## src/rtl/card_game_pkg.sv

```systemverilog
// card_game_pkg
//   Constants and types shared by the memory-game blocks: the deck
//   shuffler, compareCards and the VGA board renderer.
//   - NUM_CARDS / CARD_W / IDX_W : board geometry (6x6 board, 18 pairs)
//   - LFSR_W / LFSR_SEED / LFSR_TAPS : shuffle random source
//   - card_t : one card value, slot_t : one board slot index
//   - shuf_state_t : shuffler controller states
package card_game_pkg;

  localparam int NUM_CARDS = 36;
  localparam int CARD_W    = 5;
  localparam int IDX_W     = 6;
  localparam int LFSR_W    = 16;

  localparam logic [15:0] LFSR_SEED = 16'hACE1;
  localparam logic [15:0] LFSR_TAPS = 16'hB400;

  typedef logic [CARD_W-1:0] card_t;
  typedef logic [IDX_W-1:0]  slot_t;

  typedef enum logic [2:0] {
    IDLE    = 3'd0,
    FILL    = 3'd1,
    SHUFFLE = 3'd2,
    WRITE   = 3'd3,
    DONE    = 3'd4
  } shuf_state_t;

endpackage

```

## src/rtl/card_lfsr.sv

```systemverilog
// card_lfsr
//   Free-running Galois LFSR (right-shifting). Advances on every clock
//   edge that is not a reset edge; loads SEED on reset.
//   Ports:
//     clock  in   system clock
//     reset  in   synchronous, active-high
//     q      out  current LFSR state (LFSR_W bits)
module card_lfsr #(
  parameter int                LFSR_W = 16,
  parameter logic [LFSR_W-1:0] SEED   = 16'hACE1,
  parameter logic [LFSR_W-1:0] TAPS   = 16'hB400
) (
  input  logic              clock,
  input  logic              reset,
  output logic [LFSR_W-1:0] q
);

  always_ff @(posedge clock) begin
    if (reset) begin
      q <= SEED;
    end else begin
      // The bit shifted out feeds back into every tap position.
      q <= (q >> 1) ^ (q[0] ? TAPS : '0);
    end
  end

endmodule

```

## src/rtl/card_deck_shuffler.sv

```systemverilog
// card_deck_shuffler
//   Builds a shuffled memory-game deck (NUM_CARDS/2 pairs) with a
//   Fisher-Yates shuffle fed by a free-running LFSR, then streams it into
//   the card RAM one slot per cycle.
//   Ports:
//     clock      in   system clock
//     reset      in   synchronous, active-high
//     start      in   request a new shuffle (accepted in IDLE or DONE)
//     busy       out  high from FILL through the last WRITE cycle
//     done       out  high in DONE until the next accepted start or reset
//     wr_en      out  card RAM write strobe
//     wr_addr    out  card RAM slot index
//     wr_data    out  card value for wr_addr
//     dbg_state  out  controller state, for checkers
//     dbg_lfsr   out  LFSR state, for checkers
//   Handshake: start is a level sampled on every posedge while the
//   controller is in IDLE or DONE; there is no ready/ack, the rise of busy
//   on the following cycle shows the request was taken. The RAM side is a
//   write-only strobe with no back-pressure: every cycle with wr_en=1
//   carries one valid (wr_addr, wr_data) pair.
module card_deck_shuffler #(
  parameter int                NUM_CARDS = card_game_pkg::NUM_CARDS,
  parameter int                CARD_W    = card_game_pkg::CARD_W,
  parameter int                IDX_W     = card_game_pkg::IDX_W,
  parameter int                LFSR_W    = card_game_pkg::LFSR_W,
  parameter logic [LFSR_W-1:0] SEED      = 16'hACE1
) (
  input  logic                       clock,
  input  logic                       reset,
  input  logic                       start,
  output logic                       busy,
  output logic                       done,
  output logic                       wr_en,
  output logic [IDX_W-1:0]           wr_addr,
  output logic [CARD_W-1:0]          wr_data,
  output card_game_pkg::shuf_state_t dbg_state,
  output logic [LFSR_W-1:0]          dbg_lfsr
);

  import card_game_pkg::*;

  localparam logic [LFSR_W-1:0] TAPS      = LFSR_W'(LFSR_TAPS);
  localparam logic [IDX_W-1:0]  LAST_SLOT = IDX_W'(NUM_CARDS - 1);

  logic [LFSR_W-1:0] lfsr_q;
  shuf_state_t       state;
  logic [IDX_W-1:0]  idx;
  logic [IDX_W-1:0]  mask;
  logic [IDX_W-1:0]  cand;
  logic              accept;

  // Register array rather than RAM: a swap needs two reads and two
  // writes on the same edge.
  logic [CARD_W-1:0] deck [NUM_CARDS];

  card_lfsr #(
    .LFSR_W (LFSR_W),
    .SEED   (SEED),
    .TAPS   (TAPS)
  ) u_lfsr (
    .clock (clock),
    .reset (reset),
    .q     (lfsr_q)
  );

  // Smearing idx's leading one downwards yields (next pow2 >= idx+1) - 1,
  // so cand covers 0..idx with fewer than half of the draws rejected.
  always_comb begin
    mask = idx;
    for (int b = 0; b < IDX_W; b++) begin
      mask = mask | (mask >> 1);
    end
    cand   = lfsr_q[IDX_W-1:0] & mask;
    accept = (cand <= idx);
  end

  always_ff @(posedge clock) begin
    if (reset) begin
      state   <= IDLE;
      busy    <= 1'b0;
      done    <= 1'b0;
      wr_en   <= 1'b0;
      wr_addr <= '0;
      wr_data <= '0;
      idx     <= '0;
      for (int s = 0; s < NUM_CARDS; s++) begin
        deck[s] <= '0;
      end
    end else begin
      case (state)
        IDLE, DONE: begin
          if (start) begin
            state <= FILL;
            busy  <= 1'b1;
            done  <= 1'b0;
          end
        end

        FILL: begin
          // Slots 2p and 2p+1 both hold card p.
          for (int s = 0; s < NUM_CARDS; s++) begin
            deck[s] <= CARD_W'(s >> 1);
          end
          idx   <= LAST_SLOT;
          state <= SHUFFLE;
        end

        SHUFFLE: begin
          if (accept) begin
            deck[idx]  <= deck[cand];
            deck[cand] <= deck[idx];
            idx        <= idx - 1'b1;
            if (idx == IDX_W'(1)) begin
              state   <= WRITE;
              wr_en   <= 1'b1;
              wr_addr <= '0;
              // The final swap lands on this same edge, so slot 0's
              // post-swap value is picked here directly.
              wr_data <= (cand == '0) ? deck[1] : deck[0];
            end
          end
        end

        WRITE: begin
          if (wr_addr == LAST_SLOT) begin
            state <= DONE;
            wr_en <= 1'b0;
            busy  <= 1'b0;
            done  <= 1'b1;
          end else begin
            wr_addr <= wr_addr + 1'b1;
            wr_data <= deck[wr_addr + 1'b1];
          end
        end

        default: begin
          state <= IDLE;
          busy  <= 1'b0;
          done  <= 1'b0;
          wr_en <= 1'b0;
        end
      endcase
    end
  end

  assign dbg_state = state;
  assign dbg_lfsr  = lfsr_q;

endmodule
```

## config.mk

```make
export PLATFORM = ihp-sg13g2
export DESIGN_NAME = card_deck_shuffler
export DESIGN_NICKNAME = d
export VERILOG_FILES = /design/src/rtl/card_game_pkg.sv /design/src/rtl/card_lfsr.sv /design/src/rtl/card_deck_shuffler.sv
export SDC_FILE = /design/constraint.sdc
export NUM_CORES = 1
export LEC_CHECK = 0
export BUFFER_PORTS_ARGS = -buffer_cell sg13g2_buf_2
export CORE_UTILIZATION = 58
export CTS_CLUSTER_DIAMETER = 60
export DETAILED_ROUTE_END_ITERATION = 12
export PLACE_DENSITY_LB_ADDON = 0.05
export SETUP_SLACK_MARGIN = 0.15
export SYNTH_ARGS = -nofsm -noshare
export SYNTH_HDL_FRONTEND = slang
export SYNTH_SLANG_ARGS = --single-unit
```

## constraint.sdc

```tcl
create_clock -name clock -period 2.1 [get_ports clock]
set_clock_uncertainty 0.05 [all_clocks]
set_input_delay 0 -clock clock [delete_from_list [all_inputs] [get_ports clock]]
set_output_delay 0 -clock clock [all_outputs]
set_load 0.005 [all_outputs]
```

==> implementation parameters, run 1 <==
Parameter                              Value

Outcome
  Status    finished with violations
  Violated checks    fanout limit, setup timing

Floorplanning
  Top-level port count    36
  Die span in x    335 µm
  Die Y    335 µm
  Initial core utilization    0.585
  Number of placement rows    between 70 and 80
  Number of well taps    0
  Die footprint    0.112 mm²
  Placeable Area    0.0894 mm²

Timing
  Final critical-path share of the clock period    1.12
  Highest clock rate    0.424 GHz
  Setup repair after global routing missed its margin    yes
  Total setup violations reported at the end of the flow    315
  Post-Route Hold Slack    0.222 ns
  Final number of max-transition violations    0
  Pins over their fanout limit    1
  Number of endpoints with negative hold slack in the final report    0
  Least-Margin Pin Slew    0.510 ns
  Relative slew slack    0.797
  Final critical path time including I/O delays and setup    between 2 and 2.5 ns
  Setup WS post-layout    -0.259 ns

Placed design
  Post-Place Cells    4002
  Half-perimeter wire length of the detailed placement result    147 mm
  Quantity of I/O buffers inserted on ports    35
  Gpl congestion    0.680

Final layout
  Final standard cell utilization of the core    0.774
  Area grow syn2layout    32.4%
  Count of fill cells added during filler insertion    3592
  Commonest non-fill, non-tap cell in the layout    sg13g2_buf_1
  Diode insertion count for antenna repair    0
  Multi-input logic area    0.0302 mm²
  Number of cells in the finished layout apart from fillers    4318
  Sequential cell area in the final layout    0.0179 mm²
  Nets    4284
  Fraction of final layout cells sized beyond drive strength 1    0.217
  Commonest cells after routing, fill and taps aside    sg13g2_buf_1 (486), sg13g2_o21ai_1 (420), sg13g2_tiehi (365), sg13g2_dfrbpq_1 (354), sg13g2_buf_2 (243)

Power and ir drop
  IR drop worst, VDD    0.0187 V
  Cell leakage power    about 1900 nW
  PD cells    ~500 mW/mm²

Run
  Maxcap violations    0

Clock tree
  Clock buffer count from CTS    74
  Clock Tree Root    sg13g2_buf_16
  Clock Pin Slew Worst Setup and Hold Paths    0.02 ns
  Clock H-tree levels    4
  CTS max path bufs    3
  Number of clock sinks    365
  Worst skew pair latency    ~0.34 ns
  TritonCTS clock tree    done

Logic synthesis
  Mean Syn Cell Area    between 15 and 20 µm²
  Cell area after synthesis    0.0523 mm²
  Cell count after synthesis    3261
  Register area share after synthesis    0.342
  Count of synthesis-stage warnings from yosys    1
  Register bit total from synthesis    365
  Library cells used by synthesis    37

GRT
  Antenna violations before repair    0
  Wire length of the first global-routing pass    264 mm
  Total track usage    0.215
  Vias in the first global route    30200
  Remaining Overflow, GRT    0
  Largest net degree at the start of global routing    17

Route
  Total Wirelength    193 mm
  Number of vias after detailed routing    33800
  Post-DR wirelength/cell    44.7 µm
  Vias per inst    7.82
  ANT nets after route    0
  Post-detailed-route DRC marker count    0
  TritonRoute pass-1 iters    5
  First DRT Iteration DRCs    4515

Worst hold path
  Type of the tightest min-delay check    in -> reg

Critical path
  WS Path Type    reg -> reg
  Critical-path maximum fanout    6
  Crit start category    flop
  Data required time of the worst path    2.25 ns
  Critical Path AT    roughly 2.5 ns
  Crit end category    flop
## synth_stat cells (all sizes together)
master    n  share of area
buf     482          0.095
o21ai   420          0.073
dfrbpq  365           0.34
nand2   220          0.032
nor2    216          0.031
a22oi   199          0.041
mux4    199           0.15
a21oi   162          0.028
nor3    157          0.028
and2    130          0.023
mux2    115          0.040
nand3   103          0.018
and3     82          0.020
a221oi   77          0.021
inv      69         0.0072
or2      49         0.0085
nand2b   44         0.0083
nor2b    34         0.0059
a21o     32         0.0078
nand4    22         0.0046
nor4     22         0.0054
nand3b   17         0.0041
and4     15         0.0042
or3      13         0.0032
or4       9         0.0025
xnor2     5         0.0014
xor2      2        0.00056
tiehi     1        0.00014
## state kept, by name (all words and copies together) (netlist names), named ones only
register	flops
deck	320
u_lfsr.q	16
idx	6
wr_addr	6
wr_data	5
dbg_state	3
busy	1
done	1
wr_en	1
## logic make-up after synthesis
family	share of synthesized area
and+or+nand+nor	0.198
AOI/OAI and AO/OA	0.171
buffers and inverters	0.102
DFF	0.342
muxes	0.185
xor gates and xnor gates	0.00194
other	0.000139
## critical path: stages, from the launching register on
cell	delay, ns
sg13g2_dfrbpq_2	0.21
sg13g2_nor3_2	0.20
sg13g2_buf_2	0.14
sg13g2_a21oi_2	0.09
sg13g2_buf_8	0.13
sg13g2_buf_8	0.08
sg13g2_mux2_2	0.16
sg13g2_a221oi_1	0.18
sg13g2_a221oi_1	0.19
sg13g2_or4_1	0.31
sg13g2_buf_8	0.15
sg13g2_o21ai_1	0.23
sg13g2_a22oi_1	0.11
## power breakdown
group	internal, mW	total [mW]	switching (mW)
combinational	7.16	14.4	7.25
sequential	10.3	11.0	0.696
clock	6.16	8.89	2.73
## area by class of cell
type | instances | area share
Clock inverter | 22 | 0.00215
Multi-Input combinational cell | 2344 | 0.436
Inverter | 69 | 0.00545
Sequential cell | 365 | 0.259
Timing Repair Buffer | 1062 | 0.202
Clock buffer | 91 | 0.0581
Tie cell | 365 | 0.0383
## through the flow
step	TNS [ns]	worst slack (ns)	instance area, µm²	power [mW]
final	-46.68	-0.259	69200	34.3
after global routing	-51.02	-0.287	69200	34.9
after CTS	-0.337	-0.0230	66500	32.4
after detailed placement	-66.11	-0.445	58900	22.5
after global placement	-57.48	-0.423	58900	22.3
after floorplan	0	0.138	55100	18.0
## worst paths after layout
path	to	slack [ns]	depth (start not counted)	startpoint
min	busy$_SDFFE_PP0P_	0.22	4	start
max reg2reg	deck[15][4]$_DFFE_PP_	-0.26	12	idx[3]$_SDFFE_PP0P_
max	deck[15][4]$_DFFE_PP_	-0.26	12	idx[3]$_SDFFE_PP0P_
min reg2reg	u_lfsr.q[8]$_SDFF_PP0_	0.22	1	u_lfsr.q[9]$_SDFF_PP0_
## timing repair
| action | CTS | global route |
|---|---|---|
| gates resized for setup | 305 | 262 |
| hold buffers | 2 | 0 |
| pin swaps | 282 | 160 |
| setup endpoints to repair | 325 | 330 |
| endpoints found under the hold margin | 6 | 0 |
| setup buffers | 106 | 95 |
## per-layer routing
metal,vias to the layer above,part of all wire,wire length (µm),global-route usage
Metal1,14100,-,-,-
Metal5,-,0.020,3840,0.00752
Metal2,15700,0.39,75500,0.483
Metal4,312,0.18,35000,0.0686
Metal3,3645,0.41,78500,0.322
Note: power is estimated with default switching activity, not from simulation.
==> run 2: changes to the inputs <==
--- a/config.mk
+++ b/config.mk
@@ -6,7 +6,7 @@
 export NUM_CORES = 1
 export LEC_CHECK = 0
 export BUFFER_PORTS_ARGS = -buffer_cell sg13g2_buf_2
-export CORE_UTILIZATION = 58
+export CORE_UTILIZATION = 35
 export CTS_CLUSTER_DIAMETER = 60
 export DETAILED_ROUTE_END_ITERATION = 12
 export PLACE_DENSITY_LB_ADDON = 0.05
==> implementation parameters, run 2 (same netlist as run 1, synthesis figures left out) <==
Parameter                              Value

Final layout
  Count of fill cells added during filler insertion    around 8700
  Commonest non-fill, non-tap cell in the layout    sg13g2_buf_1
  Nets    4391
  Diode insertion count for antenna repair    0
  Area grow syn2layout    35.1%
  Fraction of final layout cells sized beyond drive strength 1    0.214
  Commonest cells after routing, fill and taps aside    sg13g2_buf_1 (556), sg13g2_o21ai_1 (420), sg13g2_tiehi (365), sg13g2_dfrbpq_1 (358), sg13g2_buf_2 (280)
  Register ranked first by flip-flop count    deck
  Largest register FFs    320
  Largest registers in the final layout    deck (320), u_lfsr.q (16)

Power and ir drop
  Internal    24.9 mW
  Cell leakage power    5300 nW
  Part of the total power dissipated in the clock network    0.293
  Sequential power share    0.302
  Switching Fraction    0.314
  PD cells    ~510 mW/mm²
  Net switching component of the power    approximately 11 mW
  Power, Total    36.3 mW
  IR drop worst, VDD    0.0131 V
  Logic gate share of total power    0.405

Floorplanning
  Number of well taps    0
  Die footprint    about 0.18 mm²
  Initial core utilization    0.355
  Placeable Area    around 0.15 mm²
  Top-level port count    36
  Number of placement rows    101
  Die Y    422 µm
  Die span in x    roughly 420 µm

GRT
  Total track usage    0.153
  Remaining Overflow, GRT    0
  Vias in the first global route    between 30000 and 40000
  Largest net degree at the start of global routing    17
  Wire length of the first global-routing pass    291 mm
  Antenna violations before repair    0

Clock tree
  Clock H-tree levels    4
  Clock buffer count from CTS    89
  TritonCTS clock tree    done
  Number of clock sinks    365
  CTS max path bufs    3
  Clock Pin Slew Worst Setup and Hold Paths    about 0.020 ns
  Worst skew pair latency    between 0.3 and 0.4 ns
  Clock Tree Root    sg13g2_buf_16

Route
  TritonRoute pass-1 iters    5
  Vias per inst    7.25
  Post-DR wirelength/cell    48.4 µm
  Total Wirelength    approximately 220 mm
  ANT nets after route    0
  Post-detailed-route DRC marker count    0
  First DRT Iteration DRCs    3061
  Number of vias after detailed routing    roughly 32000

Timing
  Summed negative setup slack over all endpoints    -41.45 ns
  Number of endpoints with negative hold slack in the final report    0
  Final critical path time including I/O delays and setup    between 2 and 2.5 ns
  Least-Margin Pin Slew    roughly 0.55 ns
  Total setup violations reported at the end of the flow    316
  Setup WS post-layout    -0.235 ns
  Setup repair after global routing missed its margin    yes
  Pins over their fanout limit    1
  Relative slew slack    0.781
  Final critical-path share of the clock period    1.11
  Highest clock rate    0.428 GHz
  Final number of max-transition violations    0

Placed design
  Gpl congestion    0.606
  Quantity of I/O buffers inserted on ports    35
  Half-perimeter wire length of the detailed placement result    about 170 mm

Critical path
  WS Path Type    reg -> reg
  Critical-path maximum fanout    8
  Critical Path AT    2.51 ns
  Crit end category    flop
  Data required time of the worst path    roughly 2.3 ns
  Crit start category    flop

Run
  Maxcap violations    0

Outcome
  Status    finished with violations
  Violated checks    fanout limit, setup timing

Worst hold path
  Type of the tightest min-delay check    in -> reg
run 2: cell count changes in the layout (fill, tap and decap cells not counted), sizes merged:
cell  delta
buf    +111
inv     +15
run 2: per-stage QoR:
step	cells	util	setup slack, ns	cell area [µm²]	hold WS, ns
2_1_floorplan	3625	-	0.138	55100	0.0711
5_1_grt	4444	0.479	-0.306	70600	0.0412
3_3_place_gp	4161	0.411	-0.614	60600	0.154
3_5_place_dp	4161	0.411	-0.607	60600	0.162
6_report	4444	0.479	-0.235	70600	0.174
4_1_cts	4400	0.469	-0.0986	69100	0.112
run 2: path summary, 6_finish.rpt:
path | from | to | slack, ns | cells past startpoint
worst max-delay path | idx[5]$_SDFFE_PP0P_ | deck[11][4]$_DFFE_PP_ | -0.23 | 19
worst min-delay path | start | busy$_SDFFE_PP0P_ | 0.17 | 4
worst max register to register | idx[5]$_SDFFE_PP0P_ | deck[11][4]$_DFFE_PP_ | -0.23 | 19
worst min register to register | u_lfsr.q[15]$_SDFF_PP1_ | u_lfsr.q[14]$_SDFF_PP0_ | 0.22 | 1
run 2: repair_timing:
action                     CTS  global route
setup endpoints to repair  330           339
hold buffers                 2             0
hold endpoints to repair     9             0
setup buffers               90            44
gates resized for setup    329           132
pin swaps                  203           144
gates cloned                 0             0
run 2: critical path: stages (launching register included):
cell	delay (ns)
sg13g2_dfrbpq_2	0.18
sg13g2_buf_2	0.08
sg13g2_nor3_2	0.14
sg13g2_buf_2	0.13
sg13g2_a21oi_2	0.10
sg13g2_buf_8	0.13
sg13g2_nor2_2	0.11
sg13g2_buf_1	0.09
sg13g2_buf_1	0.10
sg13g2_buf_2	0.14
sg13g2_a22oi_1	0.09
sg13g2_a21o_1	0.17
sg13g2_nand4_1	0.07
sg13g2_buf_4	0.12
sg13g2_buf_8	0.08
sg13g2_nor2_2	0.04
sg13g2_buf_8	0.12
sg13g2_buf_16	0.11
sg13g2_buf_16	0.07
sg13g2_o21ai_1	0.08
run 2: area by class of cell:
type | instances | area [µm²] | share of cell area
Clock inverter | 37 | 283 | 0.00401
Clock buffer | 110 | 4860 | 0.0688
Timing Repair Buffer | 1154 | 14600 | 0.207
Inverter | 69 | 376 | 0.00532
Sequential cell | 365 | 17900 | 0.253
Tie cell | 365 | 2650 | 0.0375
Multi-Input combinational cell | 2344 | 30000 | 0.424
run 2: power by group through the flow:
| stage | Sequential (mW) | Combinational, mW | Clock (mW) |
|---|---|---|---|
| 2_1_floorplan | 10.6 | 7.42 | 0 |
| 3_3_place_gp | 11.0 | 12.7 | 0 |
| 3_5_place_dp | 11.0 | 12.7 | 0 |
| 4_1_cts | 11.0 | 14.0 | 10.6 |
| 5_1_grt | 11.0 | 15.3 | 11.0 |
| 6_report | 11.0 | 14.7 | 10.6 |
run 2: layer usage:
metal | track usage | vias to the layer above | routed length, µm
Metal3 | 0.248 | 2027 | 95300
Metal2 | 0.352 | 15700 | 98300
Metal4 | 0.0208 | 137 | 19600
Metal5 | 0.00283 | - | 2070
Metal1 | - | 14400 | -
